This run uses the ASAP7 PDK with modified .lib files. The gates' delay, capacitance and power values were changed, so the results differ from those of the original ASAP7. The other PDK files (.lef, .gds, wire RC) are unchanged.

==> src/rtl/fetch_unit.sv <==
// Instruction fetch stage: one outstanding read to a variable-latency memory,
// returned words buffered with their PC in a small FIFO, flushed on redirect.
module fetch_unit #(
  parameter int                ADDR_W   = 8,
  parameter logic [ADDR_W-1:0] RESET_PC = '0,
  parameter int                DEPTH    = 2
) (
  input  logic              clk,
  input  logic              resetn,
  output logic              mem_req,
  output logic [ADDR_W-1:0] mem_addr,
  input  logic              mem_gnt,
  input  logic              mem_rvalid,
  input  logic [31:0]       mem_rdata,
  input  logic              redirect_valid,
  input  logic [ADDR_W-1:0] redirect_pc,
  output logic              out_valid,
  output logic [31:0]       out_instr,
  output logic [ADDR_W-1:0] out_pc,
  input  logic              out_ready
);

  localparam int PTR_W = $clog2(DEPTH);
  localparam int CNT_W = $clog2(DEPTH + 1);

  typedef enum logic [1:0] {IDLE, REQ, PEND, DROP} state_t;

  state_t            state, state_n;
  logic [ADDR_W-1:0] fetch_pc, fetch_pc_n, mem_addr_n;
  logic              mem_req_n;
  logic [31:0]       instr_q [DEPTH];
  logic [ADDR_W-1:0] pc_q    [DEPTH];
  logic [PTR_W-1:0]  rd_ptr, wr_ptr;
  logic [CNT_W-1:0]  count, occ;
  logic              push, pop, issue;

  function automatic logic [PTR_W-1:0] next_ptr(input logic [PTR_W-1:0] p);
    return (p == PTR_W'(DEPTH - 1)) ? '0 : p + 1'b1;
  endfunction

  assign out_valid = (count != '0);
  assign out_instr = instr_q[rd_ptr];
  assign out_pc    = pc_q[rd_ptr];

  always_comb begin
    // NOTE: every output of this block gets a default first, so no path can infer a latch.
    state_n    = state;
    fetch_pc_n = fetch_pc;
    mem_req_n  = mem_req;
    mem_addr_n = mem_addr;
    issue      = 1'b0;
    pop        = out_valid & out_ready & ~redirect_valid;
    push       = (state == PEND) & mem_rvalid & ~redirect_valid;
    // Occupancy at the end of this cycle; a new request needs a free slot then.
    occ        = count - CNT_W'(pop) + CNT_W'(push);

    if (redirect_valid) begin
      fetch_pc_n = redirect_pc;
      mem_req_n  = 1'b0;
      unique case (state)
        IDLE:    state_n = IDLE;
        REQ:     state_n = mem_gnt ? DROP : IDLE;
        PEND:    state_n = mem_rvalid ? IDLE : DROP;
        DROP:    state_n = mem_rvalid ? IDLE : DROP;
        default: state_n = IDLE;
      endcase
    end else begin
      unique case (state)
        IDLE: issue = (occ < CNT_W'(DEPTH));
        REQ: begin
          if (mem_gnt) begin
            state_n    = PEND;
            mem_req_n  = 1'b0;
            fetch_pc_n = fetch_pc + 1'b1;
          end
        end
        PEND: begin
          if (mem_rvalid) begin
            state_n = IDLE;
            issue   = (occ < CNT_W'(DEPTH));
          end
        end
        DROP:    if (mem_rvalid) state_n = IDLE;
        default: state_n = IDLE;
      endcase
      // Back-to-back issue straight out of PEND keeps zero-wait throughput at 1 per 2 cycles.
      if (issue) begin
        state_n    = REQ;
        mem_req_n  = 1'b1;
        mem_addr_n = fetch_pc;
      end
    end
  end

  always_ff @(posedge clk) begin
    if (!resetn) begin
      state    <= IDLE;
      fetch_pc <= RESET_PC;
      mem_req  <= 1'b0;
      mem_addr <= RESET_PC;
      rd_ptr   <= '0;
      wr_ptr   <= '0;
      count    <= '0;
      // NOTE: FIFO storage is reset too so out_instr/out_pc read zero out of reset.
      for (int i = 0; i < DEPTH; i++) begin
        instr_q[i] <= '0;
        pc_q[i]    <= '0;
      end
    end else begin
      state    <= state_n;
      fetch_pc <= fetch_pc_n;
      mem_req  <= mem_req_n;
      mem_addr <= mem_addr_n;
      if (redirect_valid) begin
        rd_ptr <= '0;
        wr_ptr <= '0;
        count  <= '0;
      end else begin
        if (push) begin
          instr_q[wr_ptr] <= mem_rdata;
          pc_q[wr_ptr]    <= mem_addr;
          wr_ptr          <= next_ptr(wr_ptr);
        end
        if (pop) rd_ptr <= next_ptr(rd_ptr);
        count <= occ;
      end
    end
  end

endmodule

==> config.mk <==
export PLATFORM = asap7
export DESIGN_NAME = fetch_unit
export DESIGN_NICKNAME = d
export VERILOG_FILES = /design/src/rtl/fetch_unit.sv
export SDC_FILE = /design/constraint.sdc
export NUM_CORES = 1
export LEC_CHECK = 0
export ABC_AREA = 1
export CAP_MARGIN = 25
export CORE_ASPECT_RATIO = 0.75
export CORE_UTILIZATION = 52
export CORNER = TC
export CTS_BUF_LIST = BUFx8_ASAP7_75t_R
export DETAILED_ROUTE_END_ITERATION = 8
export DONT_BUFFER_PORTS = 1
export PLACE_DENSITY = 0.7
export SLEW_MARGIN = 20
export SYNTH_ARGS = -nofsm -noshare
export SYNTH_HDL_FRONTEND = slang
export SYNTH_SLANG_ARGS = --single-unit
export TC_NLDM_LIB_FILES = /design/modified/asap7sc7p5t_AO_RVT_TT_nldm_211120.lib /design/modified/asap7sc7p5t_INVBUF_RVT_TT_nldm_220122.lib /design/modified/asap7sc7p5t_OA_RVT_TT_nldm_211120.lib /design/modified/asap7sc7p5t_SIMPLE_RVT_TT_nldm_211120.lib /design/modified/asap7sc7p5t_SEQ_RVT_TT_nldm_220123.lib
==> constraint.sdc <==
# times in ps, capacitances in fF
create_clock -name clk -period 410 [get_ports clk]
set_input_delay 82 -clock clk [delete_from_list [all_inputs] [get_ports clk]]
set_output_delay 82 -clock clk [all_outputs]
set_load 1 [all_outputs]
==> asap7_excerpts/config.mk <==
# From asap7/config.mk (excerpt)
# The design's config.mk overrides what is set with ?=.
export DONT_USE_CELLS          = *x1p*_ASAP7* *xp*_ASAP7*
export DONT_USE_CELLS          += SDF* ICG*
export IO_PLACER_H             ?= M4
export IO_PLACER_V             ?= M5
export PLACE_DENSITY ?= 0.60
export MIN_ROUTING_LAYER       ?= M2
export MIN_CLK_ROUTING_LAYER   ?= M4
export MAX_ROUTING_LAYER       ?= M7
==> asap7_excerpts/tech.lef <==
# From asap7/lef/asap7_tech_1x_201209.lef (excerpt)
LAYER M1
  TYPE ROUTING ;
  DIRECTION VERTICAL ;
  PITCH 0.036 ;
  WIDTH 0.018 ;
END M1
LAYER M2
  TYPE ROUTING ;
  DIRECTION HORIZONTAL ;
  WIDTH 0.018 ;
  PITCH 0.045 0.036 ;
END M2
LAYER M3
  TYPE ROUTING ;
  DIRECTION VERTICAL ;
  PITCH 0.036 ;
  WIDTH 0.018 ;
END M3
LAYER M4
  TYPE ROUTING ;
  DIRECTION HORIZONTAL ;
  PITCH 0.048 ;
  WIDTH 0.024 ;
END M4
LAYER M5
  TYPE ROUTING ;
  DIRECTION VERTICAL ;
  PITCH 0.048 ;
  WIDTH 0.024 ;
END M5
LAYER M6
  TYPE ROUTING ;
  DIRECTION HORIZONTAL ;
  PITCH 0.064 ;
  WIDTH 0.032 ;
END M6
LAYER M7
  TYPE ROUTING ;
  DIRECTION VERTICAL ;
  PITCH 0.064 ;
  WIDTH 0.032 ;
  TYPE ROUTING ;
  DIRECTION VERTICAL ;
END M7
# From asap7/lef/asap7sc7p5t_28_R_1x_220121a.lef (excerpt)
SITE asap7sc7p5t
  CLASS CORE ;
  SIZE 0.054 BY 0.270 ;
END asap7sc7p5t
==> asap7_excerpts/setRC.tcl <==
# From asap7/setRC.tcl (excerpt)
# Resistance in kohm and capacitance in fF, per um of wire. Final timing uses extracted values instead.
set_layer_rc -layer M2 -resistance 4.62311E-02 -capacitance 1.84542E-01
set_layer_rc -layer M3 -resistance 3.63251E-02 -capacitance 1.53955E-01
set_layer_rc -layer M4 -resistance 2.03083E-02 -capacitance 1.89434E-01
set_layer_rc -layer M5 -resistance 1.93005E-02 -capacitance 1.71593E-01
set_layer_rc -layer M6 -resistance 1.18619E-02 -capacitance 1.76146E-01
set_layer_rc -layer M7 -resistance 1.25311E-02 -capacitance 1.47030E-01
set_wire_rc -signal -resistance 3.23151E-02 -capacitance 1.73323E-01
set_wire_rc -clock -resistance 5.13971E-02 -capacitance 1.44549E-01
==> asap7_excerpts/modified/cells.lib <==
/* Modified .lib (not the original ASAP7 values) */
/* Excerpt of the modified library that the flow read. Cells: for some kinds of gate, the type with
   the most total area after synthesis of the first run. Some cells of the worst setup path after
   synthesis of the first run are included. Some of that path's arcs have their delay table, with
   only the index points near the path's slews and loads. Where several tables fit an arc's edges,
   the slowest sets its delay; tables that set no delay on this path are left out. The other tables
   are samples, cut to their first index points. Units and nominal conditions, the same in each
   file, are given once. Everything else is left out. */
/* /design/modified/asap7sc7p5t_AO_RVT_TT_nldm_211120.lib (modified) */
library (asap7sc7p5t_AO_RVT_TT_nldm_211120) {
  delay_model : table_lookup;
  capacitive_load_unit (1,ff);
  leakage_power_unit : "1pW";
  time_unit : "1ps";
  voltage_unit : "1V";
  input_threshold_pct_fall : 50;
  input_threshold_pct_rise : 50;
  nom_voltage : 0.7;
  output_threshold_pct_fall : 50;
  output_threshold_pct_rise : 50;
  slew_lower_threshold_pct_fall : 10;
  slew_lower_threshold_pct_rise : 10;
  slew_upper_threshold_pct_fall : 90;
  slew_upper_threshold_pct_rise : 90;
  lu_table_template (delay_template_7x7_x1) {
    variable_1 : input_net_transition;
    variable_2 : total_output_net_capacitance;
  }
  power_lut_template (power_template_7x7_x1) {
    variable_1 : input_transition_time;
    variable_2 : total_output_net_capacitance;
  }
  cell (AO21x1_ASAP7_75t_R) {
    area : 0.08748;
    pin (Y) {
      direction : output;
      function : "(A1 * A2) + (B)";
      max_capacitance : 46.08;
      timing () {
        related_pin : "A1";
        timing_sense : positive_unate;
        timing_type : combinational;
        cell_fall (delay_template_7x7_x1) {
          index_1 ("20, 40");
          index_2 ("0.72, 1.44");
          values ( \
            "26.1372, 29.3792", \
            "32.014, 35.3664" \
          );
        }
      }
    }
    pin (A1) {
      direction : input;
      capacitance : 0.528224;
    }
    pin (A2) {
      direction : input;
      capacitance : 0.541519;
    }
    pin (B) {
      direction : input;
      capacitance : 0.5422;
    }
  }
  cell (AO32x1_ASAP7_75t_R) {
    area : 0.11664;
    leakage_power () {
      value : 148.685;
    }
    pin (Y) {
      direction : output;
      function : "(A1 * A2 * A3) + (B1 * B2)";
      max_capacitance : 46.08;
      timing () {
        related_pin : "B2";
        timing_sense : positive_unate;
        timing_type : combinational;
        when : "(A1 * A2 * !A3 * B1)";
        cell_rise (delay_template_7x7_x1) {
          index_1 ("10, 20, 40");
          index_2 ("0.72, 1.44");
          values ( \
            "25.4862, 29.7158", \
            "27.9002, 32.1246", \
            "32.1369, 36.4278" \
          );
        }
      }
      internal_power () {
        related_pin : "B2";
        when : "(!A1 * !A2 * !A3 * B1)";
        rise_power (power_template_7x7_x1) {
          index_1 ("5, 10");
          index_2 ("0.72, 1.44, 2.88");
          values ( \
            "0.0626671, 0.06494, 0.0672818", \
            "0.0611275, 0.0633741, 0.0657751" \
          );
        }
      }
    }
    pin (A1) {
      direction : input;
      capacitance : 0.477279;
    }
    pin (A2) {
      direction : input;
      capacitance : 0.396028;
    }
    pin (A3) {
      direction : input;
      capacitance : 0.442061;
    }
    pin (B1) {
      direction : input;
      capacitance : 0.420898;
    }
    pin (B2) {
      direction : input;
      capacitance : 0.381076;
    }
  }
}
/* /design/modified/asap7sc7p5t_INVBUF_RVT_TT_nldm_220122.lib (modified) */
library (asap7sc7p5t_INVBUF_RVT_TT_nldm_211120) {
  lu_table_template (delay_template_7x7_x1) {
    variable_1 : input_net_transition;
    variable_2 : total_output_net_capacitance;
  }
  power_lut_template (power_template_7x7_x1) {
    variable_1 : input_transition_time;
    variable_2 : total_output_net_capacitance;
  }
  cell (BUFx2_ASAP7_75t_R) {
    area : 0.0729;
    leakage_power () {
      value : 173.261;
    }
    pin (Y) {
      direction : output;
      function : "A";
      max_capacitance : 92.16;
      internal_power () {
        related_pin : "A";
        rise_power (power_template_7x7_x1) {
          index_1 ("5, 10, 20");
          index_2 ("1.44, 2.88, 5.76");
          values ( \
            "0.133821, 0.14022, 0.145999", \
            "0.131014, 0.136882, 0.143426", \
            "0.125172, 0.128918, 0.13312" \
          );
        }
      }
    }
    pin (A) {
      direction : input;
      capacitance : 0.432766;
    }
  }
  cell (BUFx3_ASAP7_75t_R) {
    area : 0.08748;
    pin (Y) {
      direction : output;
      function : "A";
      max_capacitance : 92.16;
      timing () {
        related_pin : "A";
        timing_sense : positive_unate;
        timing_type : combinational;
        cell_rise (delay_template_7x7_x1) {
          index_1 ("10, 20, 40");
          index_2 ("1.44, 2.88, 5.76");
          values ( \
            "20.0164, 22.8186, 27.7545", \
            "23.8672, 26.6416, 31.5444", \
            "29.9837, 32.8407, 37.8255" \
          );
        }
      }
    }
    pin (A) {
      direction : input;
      capacitance : 0.509968;
    }
  }
  cell (INVx1_ASAP7_75t_R) {
    area : 0.04374;
    leakage_power () {
      value : 77.2498;
    }
    pin (Y) {
      direction : output;
      function : "!A";
      max_capacitance : 46.08;
    }
    pin (A) {
      direction : input;
      capacitance : 0.477345;
    }
  }
  cell (INVx2_ASAP7_75t_R) {
    area : 0.05832;
    pin (Y) {
      direction : output;
      function : "!A";
      max_capacitance : 92.16;
      timing () {
        related_pin : "A";
        timing_sense : negative_unate;
        timing_type : combinational;
        cell_rise (delay_template_7x7_x1) {
          index_1 ("10, 20");
          index_2 ("2.88, 5.76");
          values ( \
            "10.7399, 16.2632", \
            "14.2264, 19.9493" \
          );
        }
      }
    }
    pin (A) {
      direction : input;
      capacitance : 0.918464;
    }
  }
  cell (INVx3_ASAP7_75t_R) {
    area : 0.0729;
    pin (Y) {
      direction : output;
      function : "!A";
      max_capacitance : 92.16;
      timing () {
        related_pin : "A";
        timing_sense : negative_unate;
        timing_type : combinational;
        cell_rise (delay_template_7x7_x1) {
          index_1 ("10, 20, 40");
          index_2 ("2.88, 5.76");
          values ( \
            "9.11306, 12.7961", \
            "12.1087, 16.4073", \
            "16.3992, 22.2762" \
          );
        }
      }
    }
    pin (A) {
      direction : input;
      capacitance : 1.36048;
    }
  }
  cell (INVx4_ASAP7_75t_R) {
    area : 0.08748;
    pin (Y) {
      direction : output;
      function : "!A";
      max_capacitance : 184.32;
      timing () {
        related_pin : "A";
        timing_sense : negative_unate;
        timing_type : combinational;
        cell_rise (delay_template_7x7_x1) {
          index_1 ("5, 10");
          index_2 ("5.76, 11.52");
          values ( \
            "9.11247, 14.7069", \
            "10.8505, 16.3667" \
          );
        }
      }
    }
    pin (A) {
      direction : input;
      capacitance : 1.79907;
    }
  }
}
/* /design/modified/asap7sc7p5t_OA_RVT_TT_nldm_211120.lib (modified) */
library (asap7sc7p5t_OA_RVT_TT_nldm_211120) {
  lu_table_template (delay_template_7x7_x1) {
    variable_1 : input_net_transition;
    variable_2 : total_output_net_capacitance;
  }
  cell (OAI21x1_ASAP7_75t_R) {
    area : 0.11664;
    leakage_power () {
      value : 274.567;
    }
    pin (Y) {
      direction : output;
      function : "(!A1 * !A2) + (!B)";
      max_capacitance : 46.08;
      timing () {
        related_pin : "A1";
        timing_sense : negative_unate;
        timing_type : combinational;
        cell_rise (delay_template_7x7_x1) {
          index_1 ("5, 10");
          index_2 ("0.72, 1.44");
          values ( \
            "9.60839, 12.2587", \
            "11.0192, 13.6961" \
          );
        }
      }
    }
    pin (A1) {
      direction : input;
      capacitance : 0.800928;
    }
    pin (A2) {
      direction : input;
      capacitance : 0.685798;
    }
    pin (B) {
      direction : input;
      capacitance : 0.900497;
    }
  }
}
/* /design/modified/asap7sc7p5t_SIMPLE_RVT_TT_nldm_211120.lib (modified) */
library (asap7sc7p5t_SIMPLE_RVT_TT_nldm_211120) {
  lu_table_template (delay_template_7x7_x1) {
    variable_1 : input_net_transition;
    variable_2 : total_output_net_capacitance;
  }
  cell (AND2x2_ASAP7_75t_R) {
    area : 0.08748;
    leakage_power () {
      value : 281.598;
    }
    pin (Y) {
      direction : output;
      function : "(A * B)";
      max_capacitance : 92.16;
      timing () {
        related_pin : "A";
        timing_sense : positive_unate;
        timing_type : combinational;
        cell_rise (delay_template_7x7_x1) {
          index_1 ("5, 10");
          index_2 ("1.44, 2.88");
          values ( \
            "19.6216, 23.2398", \
            "20.8447, 24.452" \
          );
        }
      }
    }
    pin (A) {
      direction : input;
      capacitance : 0.381828;
    }
    pin (B) {
      direction : input;
      capacitance : 0.415794;
    }
  }
  cell (NAND2x1_ASAP7_75t_R) {
    area : 0.08748;
    leakage_power () {
      value : 103.096;
    }
    pin (Y) {
      direction : output;
      function : "(!A) + (!B)";
      max_capacitance : 46.08;
      timing () {
        related_pin : "A";
        timing_sense : negative_unate;
        timing_type : combinational;
        cell_rise (delay_template_7x7_x1) {
          index_1 ("5, 10, 20");
          index_2 ("0.72, 1.44, 2.88");
          values ( \
            "8.71676, 11.2067, 16.0632", \
            "10.1577, 12.7294, 17.5696", \
            "13.2306, 15.7538, 20.654" \
          );
        }
      }
    }
    pin (A) {
      direction : input;
      capacitance : 0.712932;
    }
    pin (B) {
      direction : input;
      capacitance : 0.713038;
    }
  }
  cell (NOR2x1_ASAP7_75t_R) {
    area : 0.08748;
    leakage_power () {
      value : 95.1928;
    }
    pin (Y) {
      direction : output;
      function : "(!A * !B)";
      max_capacitance : 46.08;
    }
    pin (A) {
      direction : input;
      capacitance : 0.75102;
    }
    pin (B) {
      direction : input;
      capacitance : 0.762885;
    }
  }
  cell (NOR2x2_ASAP7_75t_R) {
    area : 0.1458;
    pin (Y) {
      direction : output;
      function : "(!A * !B)";
      max_capacitance : 92.16;
      timing () {
        related_pin : "B";
        timing_sense : negative_unate;
        timing_type : combinational;
        cell_fall (delay_template_7x7_x1) {
          index_1 ("10, 20");
          index_2 ("1.44, 2.88, 5.76");
          values ( \
            "10.1832, 12.9089, 18.3154", \
            "13.1022, 16.589, 22.2184" \
          );
        }
      }
    }
    pin (A) {
      direction : input;
      capacitance : 1.44809;
    }
    pin (B) {
      direction : input;
      capacitance : 1.53812;
    }
  }
  cell (OR3x1_ASAP7_75t_R) {
    area : 0.08748;
    leakage_power () {
      value : 138.301;
    }
    pin (Y) {
      direction : output;
      function : "(A) + (B) + (C)";
      max_capacitance : 46.08;
      timing () {
        related_pin : "A";
        timing_sense : positive_unate;
        timing_type : combinational;
        cell_rise (delay_template_7x7_x1) {
          index_1 ("5, 10");
          index_2 ("0.72, 1.44");
          values ( \
            "10.2446, 12.601", \
            "11.5349, 13.8869" \
          );
        }
      }
    }
    pin (A) {
      direction : input;
      capacitance : 0.431802;
    }
    pin (B) {
      direction : input;
      capacitance : 0.403735;
    }
    pin (C) {
      direction : input;
      capacitance : 0.403944;
    }
  }
  cell (XNOR2x2_ASAP7_75t_R) {
    area : 0.16038;
    leakage_power () {
      value : 534.574;
    }
    pin (Y) {
      direction : output;
      function : "(A * B) + (!A * !B)";
      max_capacitance : 92.16;
      timing () {
        related_pin : "A";
        timing_sense : positive_unate;
        timing_type : combinational;
        when : "B";
        cell_rise (delay_template_7x7_x1) {
          index_1 ("5, 10");
          index_2 ("1.44, 2.88");
          values ( \
            "15.4174, 18.0193", \
            "16.2303, 18.8319" \
          );
        }
      }
    }
    pin (A) {
      direction : input;
      capacitance : 0.690585;
    }
    pin (B) {
      direction : input;
      capacitance : 0.667647;
    }
  }
}
/* /design/modified/asap7sc7p5t_SEQ_RVT_TT_nldm_220123.lib (modified) */
library (asap7sc7p5t_SEQ_RVT_TT_nldm_220123) {
  lu_table_template (delay_template_7x7) {
    variable_1 : input_net_transition;
    variable_2 : total_output_net_capacitance;
  }
  power_lut_template (passive_power_template_7x1) {
    variable_1 : input_transition_time;
  }
  cell (DFFHQNx1_ASAP7_75t_R) {
    area : 0.2916;
    leakage_power () {
      value : 516.908;
    }
    pin (QN) {
      direction : output;
      function : "IQN";
      max_capacitance : 46.08;
      timing () {
        related_pin : "CLK";
        timing_sense : non_unate;
        timing_type : rising_edge;
        cell_rise (delay_template_7x7) {
          index_1 ("5, 10");
          index_2 ("0.72, 1.44");
          values ( \
            "43.1348, 47.6178", \
            "44.7224, 49.2105" \
          );
        }
      }
    }
    pin (CLK) {
      direction : input;
      capacitance : 0.455747;
      internal_power () {
        when : "(!D * !QN)";
        fall_power (passive_power_template_7x1) {
          index_1 ("5, 10");
          values ( \
            "0.619744, 0.616037" \
          );
        }
      }
    }
    pin (D) {
      direction : input;
      capacitance : 0.536469;
    }
    ff (IQN,IQNN) {
      clocked_on : "CLK";
      next_state : "!D";
    }
  }
}
Results with the modified .lib:
# Word-level counts from Yosys, hierarchy flattened
# Memories as Yosys holds them, arrays and structs flattened. A register that Yosys moved wholly into a read port is not among the register bits.
# Cells that the tools add are included.
# Widths: inputs -> output; s select.
[classes] n_lt_le_gt_ge=1 mux=34 n_reduce_logical=15 bitwise=6 eq_ne=5 add_sub_neg=5
[ops] cell="$mux 32" count=1
[ops] cell="$mux 8" count=4
[ops] cell="$reduce_or 32->1" count=1
[ops] cell="$mux 1" count=20
[ops] cell="$mux 2" count=6
[ops] cell="$reduce_bool 2->1" count=5
[ops] cell="$add 8x1->8 const B" count=1
[ops] cell="$reduce_or 8->1" count=1
[ops] cell="$pmux 2 s3" count=1
[ops] cell="$reduce_and 2->1" count=3
[ops] cell="$and 1x1->1" count=4
[ops] cell="$eq 2x2->1 const B" count=2
[ops] cell="$ne 4x1->1 const B" count=1
[ops] cell="$ne 4x4->1 const B" count=1
[ops] cell="$pmux 2 s2" count=1
[ops] cell="$reduce_bool 4->1" count=1
[ops] cell="$reduce_or 2->1" count=2
[ops] cell="$reduce_and 3->1" count=1
[ops] cell="$add 1x1->1 const B" count=2
[ops] cell="$add 2x1->2" count=1
[ops] cell="$eq 2x1->1 const B" count=1
[ops] cell="$logic_not 2->1" count=1
[ops] cell="$lt 2x2->1 const B" count=1
[ops] cell="$not 1->1" count=2
[ops] cell="other kinds (2)" count=2
[totals] mem_bits_rw=80 memories=2 input_bits=46 reg_bits=23 out_inout_bits=50 elab_cells=75
[mem_list] memory="instr_q" words=2 word_bits=32 rd=1 rd_ports_with_merged_regs=1 wr=2 line="31" rtl="logic [31:0] instr_q [DEPTH];"
[mem_list] memory="pc_q" words=2 word_bits=8 rd=1 rd_ports_with_merged_regs=1 wr=2 line="32" rtl="logic [ADDR_W-1:0] pc_q [DEPTH];"

# Logic depth before layout (Yosys ltp)
# Gate-level depths: netlist of the first run.
[logic_depth] word_depth=11 mapped_depth=10 ltp_nobuf=10

# Worst setup path before layout of the first run
# Ideal clock, no wire load.
[synth_path] kind="input-to-reg" start="input resetn" end="memory instr_q[1][0]" setup_slack_ps=145.7 t_required_ps=395.7 setup_ps=14.3 cell_stages=9 t_arrival_ps=249.9 path_buffers=2 cell_sequence="INVx4 > NOR2x2 > INVx3 > NOR2x2 > AO21x1 > INVx2 > BUFx6f > AO32x1 > BUFx3"
[synth_rtl] item="from (decl)" line="9" rtl="input logic resetn,"
[synth_rtl] item="to (decl)" line="31"

# The excerpt's cells in the synthesized netlist of the first run
[synth_cell_usage] cell_type="DFFHQNx1" count=104 total_area_um2=30.326
[synth_cell_usage] cell_type="AO32x1" count=80 total_area_um2=9.331
[synth_cell_usage] cell_type="BUFx2" count=70 total_area_um2=5.103
[synth_cell_usage] cell_type="INVx1" count=109 total_area_um2=4.768
[synth_cell_usage] cell_type="AO21x1" count=47 total_area_um2=4.112
[synth_cell_usage] cell_type="BUFx3" count=46 total_area_um2=4.024
[synth_cell_usage] cell_type="NOR2x1" count=45 total_area_um2=3.937
[synth_cell_usage] cell_type="NAND2x1" count=28 total_area_um2=2.449
[synth_cell_usage] cell_type="OR3x1" count=19 total_area_um2=1.662
[synth_cell_usage] cell_type="OAI21x1" count=8 total_area_um2=0.933
[synth_cell_usage] cell_type="XNOR2x2" count=3 total_area_um2=0.481
[synth_cell_usage] cell_type="NOR2x2" count=2 total_area_um2=0.292
[synth_cell_usage] cell_type="AND2x2" count=2 total_area_um2=0.175
[synth_cell_usage] cell_type="INVx2" count=2 total_area_um2=0.117
[synth_cell_usage] cell_type="INVx4" count=1 total_area_um2=0.087
[synth_cell_usage] cell_type="INVx3" count=1 total_area_um2=0.073
[synth_cell_usage] cell_type="types not in the excerpt (12)" count=35 total_area_um2=4.753
[synth_cell_usage] cell_type="all cells" count=602 total_area_um2=72.623

# Slew, load and delay along the worst setup path after synthesis of the first run
# Ideal clock, no wire load.
[synth_path_start] kind="input-to-reg" port_arrival_ps=82.0
[synth_path_arcs] cell_type="INVx4" arc="A -> Y" edges="fall -> rise" in_slew_ps=0.0 fanout=10 load_fF=8.38 cell_delay_ps=10.0
[synth_path_arcs] cell_type="NOR2x2" arc="B -> Y" edges="rise -> fall" in_slew_ps=19.1 fanout=2 load_fF=1.77 cell_delay_ps=13.6
[synth_path_arcs] cell_type="INVx3" arc="A -> Y" edges="fall -> rise" in_slew_ps=13.3 fanout=6 load_fF=5.32 cell_delay_ps=13.4
[synth_path_arcs] cell_type="NOR2x2" arc="B -> Y" edges="rise -> fall" in_slew_ps=17.9 fanout=10 load_fF=4.90 cell_delay_ps=19.7
[synth_path_arcs] cell_type="AO21x1" arc="A1 -> Y" edges="fall -> fall" in_slew_ps=30.4 fanout=1 load_fF=0.92 cell_delay_ps=30.1
[synth_path_arcs] cell_type="INVx2" arc="A -> Y" edges="fall -> rise" in_slew_ps=12.4 fanout=4 load_fF=3.89 cell_delay_ps=13.5
[synth_path_arcs] cell_type="BUFx6f" arc="A -> Y" edges="rise -> rise" in_slew_ps=18.8 fanout=10 load_fF=3.81 cell_delay_ps=23.5
[synth_path_arcs] cell_type="AO32x1" arc="B2 -> Y" edges="rise -> rise" in_slew_ps=11.9 fanout=1 load_fF=0.51 cell_delay_ps=24.7
[synth_path_arcs] cell_type="BUFx3" arc="A -> Y" edges="rise -> rise" in_slew_ps=13.0 fanout=1 load_fF=0.54 cell_delay_ps=19.4
[synth_capture] t_arrival_ps=249.9 t_required_ps=395.7 setup_slack_ps=145.7

Results with the modified .lib:
==> flow_metrics.env, run 1 <==
export IMPL_synth_area_leaders="DFFHQNx1_ASAP7_75t_R (42%), AO32x1_ASAP7_75t_R (13%), BUFx2_ASAP7_75t_R (7.0%)"
export IMPL_drive_gt1_share_pct=7.74
export IMPL_worst_endpoint_required_ps=328
export IMPL_m3_length_microns=531
export IMPL_port_buffers=0
export IMPL_synth_adder_area_share_pct=0
export IMPL_fin_setup_tns_ps=0
export IMPL_route_vias_total=4330
export IMPL_die_area_sq_um=191
export IMPL_m4_length_microns=172
export IMPL_synthesized_area_fraction_occupied_by_ao_oa_aoi_and_oai_cells_pct=24.1
export IMPL_outcome="finished clean"
export IMPL_area_growth_synth_to_final_pct=-6.18
export IMPL_synthDominantCellAreaShare_pct=41.8
export IMPL_drv_max_cap_violation_count=0
export IMPL_layout_cells_most_common="INVx1_ASAP7_75t_R"
export IMPL_global_route_usage_total_pct=7.86
export IMPL_avgViaCountPerCell=7.49
export IMPL_endpoint_kind="output port"
export IMPL_cts_tree="built"
export IMPL_post_cts_hold_buffer_count=0
export IMPL_grt_first_pass_wirelength_mm=1.91
export IMPL_setup_buffers_after_cts=0
export IMPL_floorplan_die_height_microns=12.2
export IMPL_wl_m2_microns=462
export IMPL_grt_pass1_vias=3984
export IMPL_clock_root_buffer="BUFx8_ASAP7_75t_R"
export IMPL_clock_latency_ps=64
export IMPL_synth_comb_area_leader="compound AO/OA/AOI/OAI gates"
export IMPL_antenna_diode_count=0
export IMPL_ios=96
export IMPL_grt_overflow=0
export IMPL_drt_first_pass_iters=3
export IMPL_synth_simple_gate_area_share_pct=12.5
export IMPL_die_width_microns=15.6
export IMPL_place_detailed_hpwl_microns=810
export IMPL_post_synth_cell_area_avg_sq_um=0.121
export IMPL_startpoint_type="flop"
export IMPL_post_route_standard_cell_area_excluding_fillers_sq_um=68.1
export IMPL_ys_seq_elements=104
export IMPL_synth_fp_nets=648
export IMPL_maxSlewHeadroom_pct=37.6
export IMPL_netlist_cell_types=28
export IMPL_finClkSkew_ps=3.92
export IMPL_antenna_violating_nets_left=0
export IMPL_num_rows=37
export IMPL_max_freq_ghz=2.82
export IMPL_grt_start_max_net_pins=77
export IMPL_synth_async_reset_ratio_pct=0
export IMPL_dp_worst_setup_slack_ps=88.9
export IMPL_hold_viol_final=0
export IMPL_synth_largest_area_cell="DFFHQNx1_ASAP7_75t_R"
export IMPL_hold_start="resetn"
export IMPL_dominant_register_cell_in_the_synthesized_netlist="DFFHQNx1_ASAP7_75t_R"
export IMPL_clk_path_buf_depth=2
export IMPL_setup_worst_path_class="reg2out"
export IMPL_report_final_setup_viol=0
export IMPL_cp_arrival_ps=273
export IMPL_postPlaceCellArea_sq_um=65.7
export IMPL_number_of_clock_buffers_inserted_by_tritoncts=9
export IMPL_yosys_area_share_xor_xnor_pct=1.35
export IMPL_clk_pin_slew_worst_paths_ps=23
export IMPL_worstMarginPinSlew_ps=200
export IMPL_floorplan_core_area_sq_um=136
export IMPL_start_util_pct=53.4
export IMPL_min_period_ps=355
export IMPL_first_iter_violations=195
export IMPL_most_common_layout_cells="INVx1_ASAP7_75t_R (109), DFFHQNx1_ASAP7_75t_R (103), AO32x1_ASAP7_75t_R (80)"
export IMPL_finalMaxSlewViolations=0
export IMPL_finalNetCount=545
export IMPL_cellPowerDensity_nw_per_um2=7650
export IMPL_wirelength_mm=1.22
export IMPL_layout_setup_ws_ps=54.9
export IMPL_synthCells=602
export IMPL_postCtsResizedCells=0
export IMPL_grt_setup_unrepaired="false"
export IMPL_critical_path_max_fanout=42
export IMPL_synth_cell_area_sq_um=72.6
export IMPL_vdd_ir_drop_worst_mv=2.30
export IMPL_min_path_type="in2reg"
export IMPL_clock_tree_htree_level_count=3
export IMPL_route_detailed_wl_per_inst_microns=2.11
export IMPL_tritoncts_num_sinks=104
export IMPL_synth_yosys_seq_area_share_pct=41.8
export IMPL_power_leakage_nw=98.2
export IMPL_drc=0
export IMPL_r2r_start="state[1]$_SDFFE_PN0P_"
export IMPL_post_route_period_util_pct=86.6
export IMPL_synth_warning_count=1
export IMPL_place_gp_congestion=0.527
## synthesized netlist by cell type (4+ instances only)
cell	instances
BUFx6f_ASAP7_75t_R	4
BUFx3_ASAP7_75t_R	46
NOR2x1_ASAP7_75t_R	45
AO32x1_ASAP7_75t_R	80
INVx1_ASAP7_75t_R	109
NAND2x1_ASAP7_75t_R	28
AO21x1_ASAP7_75t_R	47
AOI21x1_ASAP7_75t_R	17
BUFx2_ASAP7_75t_R	70
OR3x1_ASAP7_75t_R	19
OAI21x1_ASAP7_75t_R	8
DFFHQNx1_ASAP7_75t_R	104
## cell type report
class | instances | area, sq um
Fill cell | 693 | 67.8
Sequential cell | 104 | 30.3
Multi-Input combinational cell | 265 | 27.5
Inverter | 113 | 5.04
Tap cell | 74 | 2.16
Clock buffer | 9 | 1.57
Clock inverter | 7 | 0.889
Timing Repair Buffer | 6 | 0.583
## sequential cells by signal, indices dropped and copies added (netlist names), named ones only
register / cells
instr_q: 64
pc_q: 16
fetch_pc: 8
mem_addr: 8
count: 2
state: 2
mem_req: 1
rd_ptr: 1
wr_ptr: 1
## worst paths after layout
path	to	slack, ps	cells past startpoint
hold / removal	fetch_pc[5]$_SDFFE_PN0P_	18	2
hold reg to reg	mem_addr[7]$_SDFFE_PN0P_	54	2
setup reg to reg	instr_q[0][25]$_SDFFCE_PN0P_	113	5
setup / recovery	out_instr[30]	55	3
## routing by layer
metal / GRT usage (%) / vias up / part of all wire (%)
M3: 13.7 / 278 / 44
M7: 0 / - / 0
M2: 17.6 / 2276 / 38
M5: 2.28 / 0 / 4.1
M6: 0 / 0 / 0
M1: - / 1720 / -
M4: 5.31 / 56 / 14
## stage by stage
stage | hold slack [ps] | total power, mW | std cells | utilization (%)
5_1_grt | 14.1 | 0.535 | 578 | 50.1
3_3_place_gp | 53.9 | 0.369 | 562 | 48.3
3_5_place_dp | 53.6 | 0.370 | 562 | 48.3
6_report | 17.8 | 0.521 | 578 | 50.1
2_1_floorplan | 55.1 | 0.370 | 602 | -
4_1_cts | 16.5 | 0.524 | 578 | 50.1
## worst max-delay path, cell delays in order (launching register included)
cell and delay (ps):
DFFHQNx2_ASAP7_75t_R 88, BUFx6f_ASAP7_75t_R 53, NOR2x1_ASAP7_75t_R 22, AO21x1_ASAP7_75t_R 30
## where the power goes
group	leakage (nW)	internal (mW)	switching [mW]	total, mW
combinational	42.8	0.00718	0.0175	0.0248
sequential	51.5	0.328	0.00280	0.331
clock	3.96	0.0642	0.101	0.165
total	98.2	0.400	0.121	0.521
## cell families after synthesis
group / Yosys count
AO/OA/AOI/OAI: 159
flip-flops: 104
buffers and inverters: 233
AND/OR/NAND/NOR: 100
XOR/XNOR: 6
Power figures use the tool's default switching activity.
==> inputs of run 2 (changes only) <==
--- a/config.mk
+++ b/config.mk
@@ -8,12 +8,14 @@
 export ABC_AREA = 1
 export CAP_MARGIN = 25
 export CORE_ASPECT_RATIO = 0.75
-export CORE_UTILIZATION = 52
+export CORE_MARGIN = 1
+export CORE_UTILIZATION = 60
 export CORNER = TC
 export CTS_BUF_LIST = BUFx8_ASAP7_75t_R
 export DETAILED_ROUTE_END_ITERATION = 8
 export DONT_BUFFER_PORTS = 1
-export PLACE_DENSITY = 0.7
+export PLACE_DENSITY = 0.78
+export SKIP_CTS_REPAIR_TIMING = 1
 export SLEW_MARGIN = 20
 export SYNTH_ARGS = -nofsm -noshare
 export SYNTH_HDL_FRONTEND = slang
Results with the modified .lib:
==> run 2 against run 1 <==
Critical path depth unchanged. Maximum frequency is 5.0% lower. Clock power shrank 4%. Highest routed layer unchanged. Core utilization grew 8.3 points.
==> flow_metrics.env, run 2 (same netlist as run 1, synthesis figures left out) <==
export IMPL_outcome="finished clean"
export IMPL_finalNetCount=547
export IMPL_route_vias_total=4273
export IMPL_dp_worst_setup_slack_ps=107
export IMPL_finClkSkew_ps=4.05
export IMPL_clk_pin_slew_worst_paths_ps=21
export IMPL_report_final_setup_viol=0
export IMPL_die_width_microns=14.7
export IMPL_grt_first_pass_wirelength_mm=1.87
export IMPL_drc=0
export IMPL_post_route_period_util_pct=91.2
export IMPL_antenna_violating_nets_left=0
export IMPL_avgViaCountPerCell=7.46
export IMPL_vdd_ir_drop_worst_mv=2.38
export IMPL_r2r_setup_slack_ps=142
export IMPL_layout_setup_ws_ps=36.2
export IMPL_grt_setup_unrepaired="false"
export IMPL_area_growth_synth_to_final_pct=-6.69
export IMPL_min_delay_worst_endpoint="fetch_pc[5]$_SDFFE_PN0P_"
export IMPL_startpoint_type="flop"
export IMPL_grt_start_max_net_pins=42
export IMPL_port_buffers=0
export IMPL_power_leakage_nw=98.3
export IMPL_clock_tree_htree_level_count=3
export IMPL_wirelength_mm=1.17
export IMPL_number_of_clock_buffers_inserted_by_tritoncts=9
export IMPL_cts_tree="built"
export IMPL_max_freq_ghz=2.68
export IMPL_first_iter_violations=161
export IMPL_hold_viol_final=0
export IMPL_place_detailed_hpwl_microns=815
export IMPL_antenna_diode_count=0
export IMPL_fin_setup_tns_ps=0
export IMPL_worstMarginPinSlew_ps=130
export IMPL_endpoint_kind="output port"
export IMPL_power_share_switching_pct=22.6
export IMPL_clock_latency_ps=63
export IMPL_clock_root_buffer="BUFx8_ASAP7_75t_R"
export IMPL_largestRegisters="instr_q (64), pc_q (16)"
export IMPL_grt_overflow=0
export IMPL_worst_endpoint_required_ps=328
export IMPL_number_of_flip_flops_under_the_largest_register_name=64
export IMPL_worstRegToRegCells=4
export IMPL_start_util_pct=62.6
export IMPL_maxSlewHeadroom_pct=59.4
export IMPL_floorplan_die_height_microns=11.5
export IMPL_setup_worst_path_class="reg2out"
export IMPL_drive_gt1_share_pct=7.92
export IMPL_route_detailed_wl_per_inst_microns=2.03
export IMPL_ios=96
export IMPL_floorplan_core_area_sq_um=116
export IMPL_capture_point_of_the_worst_reg_to_reg_path="instr_q[1][9]$_SDFFCE_PN0P_"
export IMPL_hold_ws_ps=20.3
export IMPL_critical_path_max_fanout=38
export IMPL_layout_cells_most_common="INVx1_ASAP7_75t_R"
export IMPL_most_common_layout_cells="INVx1_ASAP7_75t_R (109), DFFHQNx1_ASAP7_75t_R (103), AO32x1_ASAP7_75t_R (80)"
export IMPL_p_seq_share_pct=64.4
export IMPL_finalMaxSlewViolations=0
export IMPL_cellInternalPower_mw=0.398
export IMPL_min_period_ps=374
export IMPL_p_comb_share_pct=4.8
export IMPL_cellPowerDensity_nw_per_um2=7590
export IMPL_timing_hold_worst_path_depth=2
export IMPL_power_spent_charging_and_discharging_nets_mw=0.116
export IMPL_final_cell_count_no_fill=573
export IMPL_place_gp_congestion=0.551
export IMPL_cp_arrival_ps=292
export IMPL_design_power_total_mw=0.515
export IMPL_die_area_sq_um=169
export IMPL_placed_cells=558
export IMPL_drv_max_cap_violation_count=0
export IMPL_largest_register="instr_q"
export IMPL_global_route_usage_total_pct=8.47
export IMPL_r2r_start="wr_ptr$_SDFFE_PP0P_"
export IMPL_grt_pass1_vias=3960
export IMPL_hold_start="resetn"
export IMPL_clk_path_buf_depth=2
export IMPL_drt_first_pass_iters=4
export IMPL_num_rows=34
export IMPL_min_path_type="in2reg"
export IMPL_clkPwrFrac_pct=30.8
export IMPL_tritoncts_num_sinks=104
run 2: metrics by stage:
step                      cell area [sq um]  utilization [%]
after global routing                   67.8             58.4
after floorplan                        72.6                -
after global placement                 65.7             56.6
final                                  67.8             58.4
after detailed placement               65.7             56.6
after CTS                              67.8             58.4
run 2: power groups by stage:
stage	registers [mW]	clock network, mW	logic [mW]
floorplan	0.344	0	0.0254
global placement	0.345	0	0.0243
detailed placement	0.345	0	0.0247
CTS	0.331	0.162	0.0248
global route	0.331	0.170	0.0266
finish	0.331	0.159	0.0247
run 2: worst max-delay path by stage:
stage	slack, ps	from	endpoint
3_5_place_dp	107	flop	out_pc[5]
2_1_floorplan	146	resetn	instr_q[1][0]$_SDFFCE_PN0P_
3_3_place_gp	110	flop	out_pc[5]
5_1_grt	23	flop	out_instr[31]
4_1_cts	36	flop	out_pc[5]
6_report	36	flop	out_instr[31]
run 2: critical path: stages (launching register included):
cell                  delay, ps
DFFHQNx2_ASAP7_75t_R        103
BUFx6f_ASAP7_75t_R           59
NOR2x1_ASAP7_75t_R           21
AO21x1_ASAP7_75t_R           30
run 2: cell type report:
cell class                 instances  area (sq um)
fill                             593          48.2
sequential                       104          30.3
multi-input combinational        265          27.5
inverter                         113          5.04
tap                               68          1.98
clock buffer                       9          1.57
timing repair buffer               8         0.758
clock inverter                     6         0.525
run 2: layer usage:
metal  GRT usage, %  up-vias  wire [microns]
M5             2.93        0              56
M2             19.3     2228             430
M3             15.5      263             521
M4             4.15       59             155
M7                0        -               0
M6                0        0               0
M1                -     1723               -
==> inputs of run 3 (changes only) <==
--- a/config.mk
+++ b/config.mk
@@ -7,7 +7,7 @@
 export LEC_CHECK = 0
 export ABC_AREA = 1
 export CAP_MARGIN = 25
-export CORE_ASPECT_RATIO = 0.75
+export CORE_ASPECT_RATIO = 1.5
 export CORE_MARGIN = 1
 export CORE_UTILIZATION = 60
 export CORNER = TC
Results with the modified .lib:
==> run 3 against run 2 <==
Clock skew down 0.62 ps. Highest routed layer unchanged. Largest power group unchanged. Die area is 0.26% higher. Combinational power about the same. Maximum frequency rose by 5.3%. First-iteration DRC count increased by 11%. Sequential share of layout area is 0.48 points lower.
==> flow_metrics.env, run 3 (same netlist as run 1, synthesis figures left out) <==
export IMPL_largest_register="instr_q"
export IMPL_grt_setup_unrepaired="false"
export IMPL_place_detailed_hpwl_microns=806
export IMPL_worstRegToRegCells=6
export IMPL_wirelength_mm=1.15
export IMPL_die_width_microns=11.0
export IMPL_antenna_diode_count=0
export IMPL_area_growth_synth_to_final_pct=-5.68
export IMPL_global_route_usage_total_pct=8.26
export IMPL_startpoint_type="flop"
export IMPL_worst_endpoint_required_ps=328
export IMPL_num_rows=49
export IMPL_grt_pass1_vias=3998
export IMPL_endpoint_kind="output port"
export IMPL_finClkSkew_ps=3.43
export IMPL_timing_hold_worst_path_depth=2
export IMPL_post_route_period_util_pct=86.6
export IMPL_nFillCells=622
export IMPL_tritoncts_num_sinks=104
export IMPL_max_freq_ghz=2.82
export IMPL_clk_path_buf_depth=2
export IMPL_worst_path_buf_inv=1
export IMPL_floorplan_core_area_sq_um=118
export IMPL_design_power_total_mw=0.508
export IMPL_worstMarginPinSlew_ps=125
export IMPL_fin_setup_tns_ps=0
export IMPL_timing_critical_path_slowest_stage_cell="DFFHQNx2_ASAP7_75t_R"
export IMPL_min_period_ps=355
export IMPL_largestRegisters="instr_q (64), pc_q (16)"
export IMPL_critPathMaxStageDelay_ps=104
export IMPL_floorplan_die_height_microns=15.5
export IMPL_cellPowerDensity_nw_per_um2=7410
export IMPL_route_detailed_wl_per_inst_microns=1.91
export IMPL_grt_first_pass_wirelength_mm=1.85
export IMPL_clk_pin_slew_worst_paths_ps=22
export IMPL_number_of_clock_buffers_inserted_by_tritoncts=9
export IMPL_avgViaCountPerCell=7.05
export IMPL_hold_ws_ps=19.1
export IMPL_multi_input_comb_area_sq_um=27.5
export IMPL_clock_tree_htree_level_count=3
export IMPL_path_delay_family="flip-flops"
export IMPL_drt_first_pass_iters=4
export IMPL_report_final_setup_viol=0
export IMPL_number_of_flip_flops_under_the_largest_register_name=64
export IMPL_drc=0
export IMPL_cp_arrival_ps=273
export IMPL_drive_gt1_share_pct=7.34
export IMPL_place_gp_congestion=0.531
export IMPL_cts_tree="built"
export IMPL_clock_root_buffer="BUFx8_ASAP7_75t_R"
export IMPL_critical_path_max_fanout=30
export IMPL_most_common_layout_cells="INVx1_ASAP7_75t_R (111), DFFHQNx1_ASAP7_75t_R (103), AO32x1_ASAP7_75t_R (80)"
export IMPL_layout_cells_most_common="INVx1_ASAP7_75t_R"
export IMPL_min_path_type="in2reg"
export IMPL_maxSlewHeadroom_pct=61.0
export IMPL_port_buffers=0
export IMPL_setup_worst_path_class="reg2out"
export IMPL_crit_cells=3
export IMPL_die_area_sq_um=170
export IMPL_drv_max_cap_violation_count=0
export IMPL_start_util_pct=61.6
export IMPL_vdd_ir_drop_worst_mv=2.99
export IMPL_hold_viol_final=0
export IMPL_outcome="finished clean"
export IMPL_clock_latency_ps=62
export IMPL_finalMaxSlewViolations=0
export IMPL_area_sequential_sq_um=30.3
export IMPL_ios=96
export IMPL_antenna_violating_nets_left=0
export IMPL_power_leakage_nw=98.1
export IMPL_worstPathCellList="BUFx6f, NOR2x1, AO21x1"
export IMPL_route_vias_total=4243
export IMPL_grt_overflow=0
export IMPL_first_iter_violations=178
export IMPL_finalNetCount=546
export IMPL_grt_start_max_net_pins=44
-- run 3: cell count changes in the layout (fill, tap and decap cells not counted), sizes merged --
cell / delta
BUF: -1
-- run 3: layer usage --
layer	vias up	wire [microns]	part of all wire [%]	global-route usage (%)
M1	1721	-	-	-
M2	2211	379	33	16.3
M3	244	585	51	16.9
M4	67	120	10	3.75
M5	0	64	5.6	3.38
M6	0	0	0	0
M7	-	0	0	0
-- run 3: final cells by class --
class | instances | area share, %
flip-flops and latches | 104 | 44.3
clock buffers | 9 | 2.30
repair buffers | 7 | 1.06
multi-input cells | 265 | 40.2
inverters | 113 | 7.36
well taps | 98 | 4.17
clock inverters | 6 | 0.596
-- run 3: metrics by stage --
step	cells	worst slack, ps	area (sq um)	util, %
3_3_place_gp	587	113	66.5	56.4
2_1_floorplan	602	146	72.6	-
3_5_place_dp	587	111	66.5	56.4
5_1_grt	602	39.5	68.5	58.1
6_report	602	55.0	68.5	58.1
4_1_cts	602	54.7	68.5	58.1
-- run 3: worst paths after layout --
kind / endpoint / startpoint / slack (ps)
min: fetch_pc[5]$_SDFFE_PN0P_ / resetn / 19
max: out_instr[22] / flop / 55
min reg2reg: mem_addr[7]$_SDFFE_PN0P_ / fetch_pc[7]$_SDFFE_PN0P_ / 54
max reg2reg: instr_q[1][18]$_SDFFCE_PN0P_ / state[1]$_SDFFE_PN0P_ / 154
-- run 3: where the power goes --
group | total, mW | switching [mW] | internal (mW)
combinational | 0.0245 | 0.0172 | 0.00720
clock | 0.152 | 0.0907 | 0.0610
sequential | 0.332 | 0.00300 | 0.329
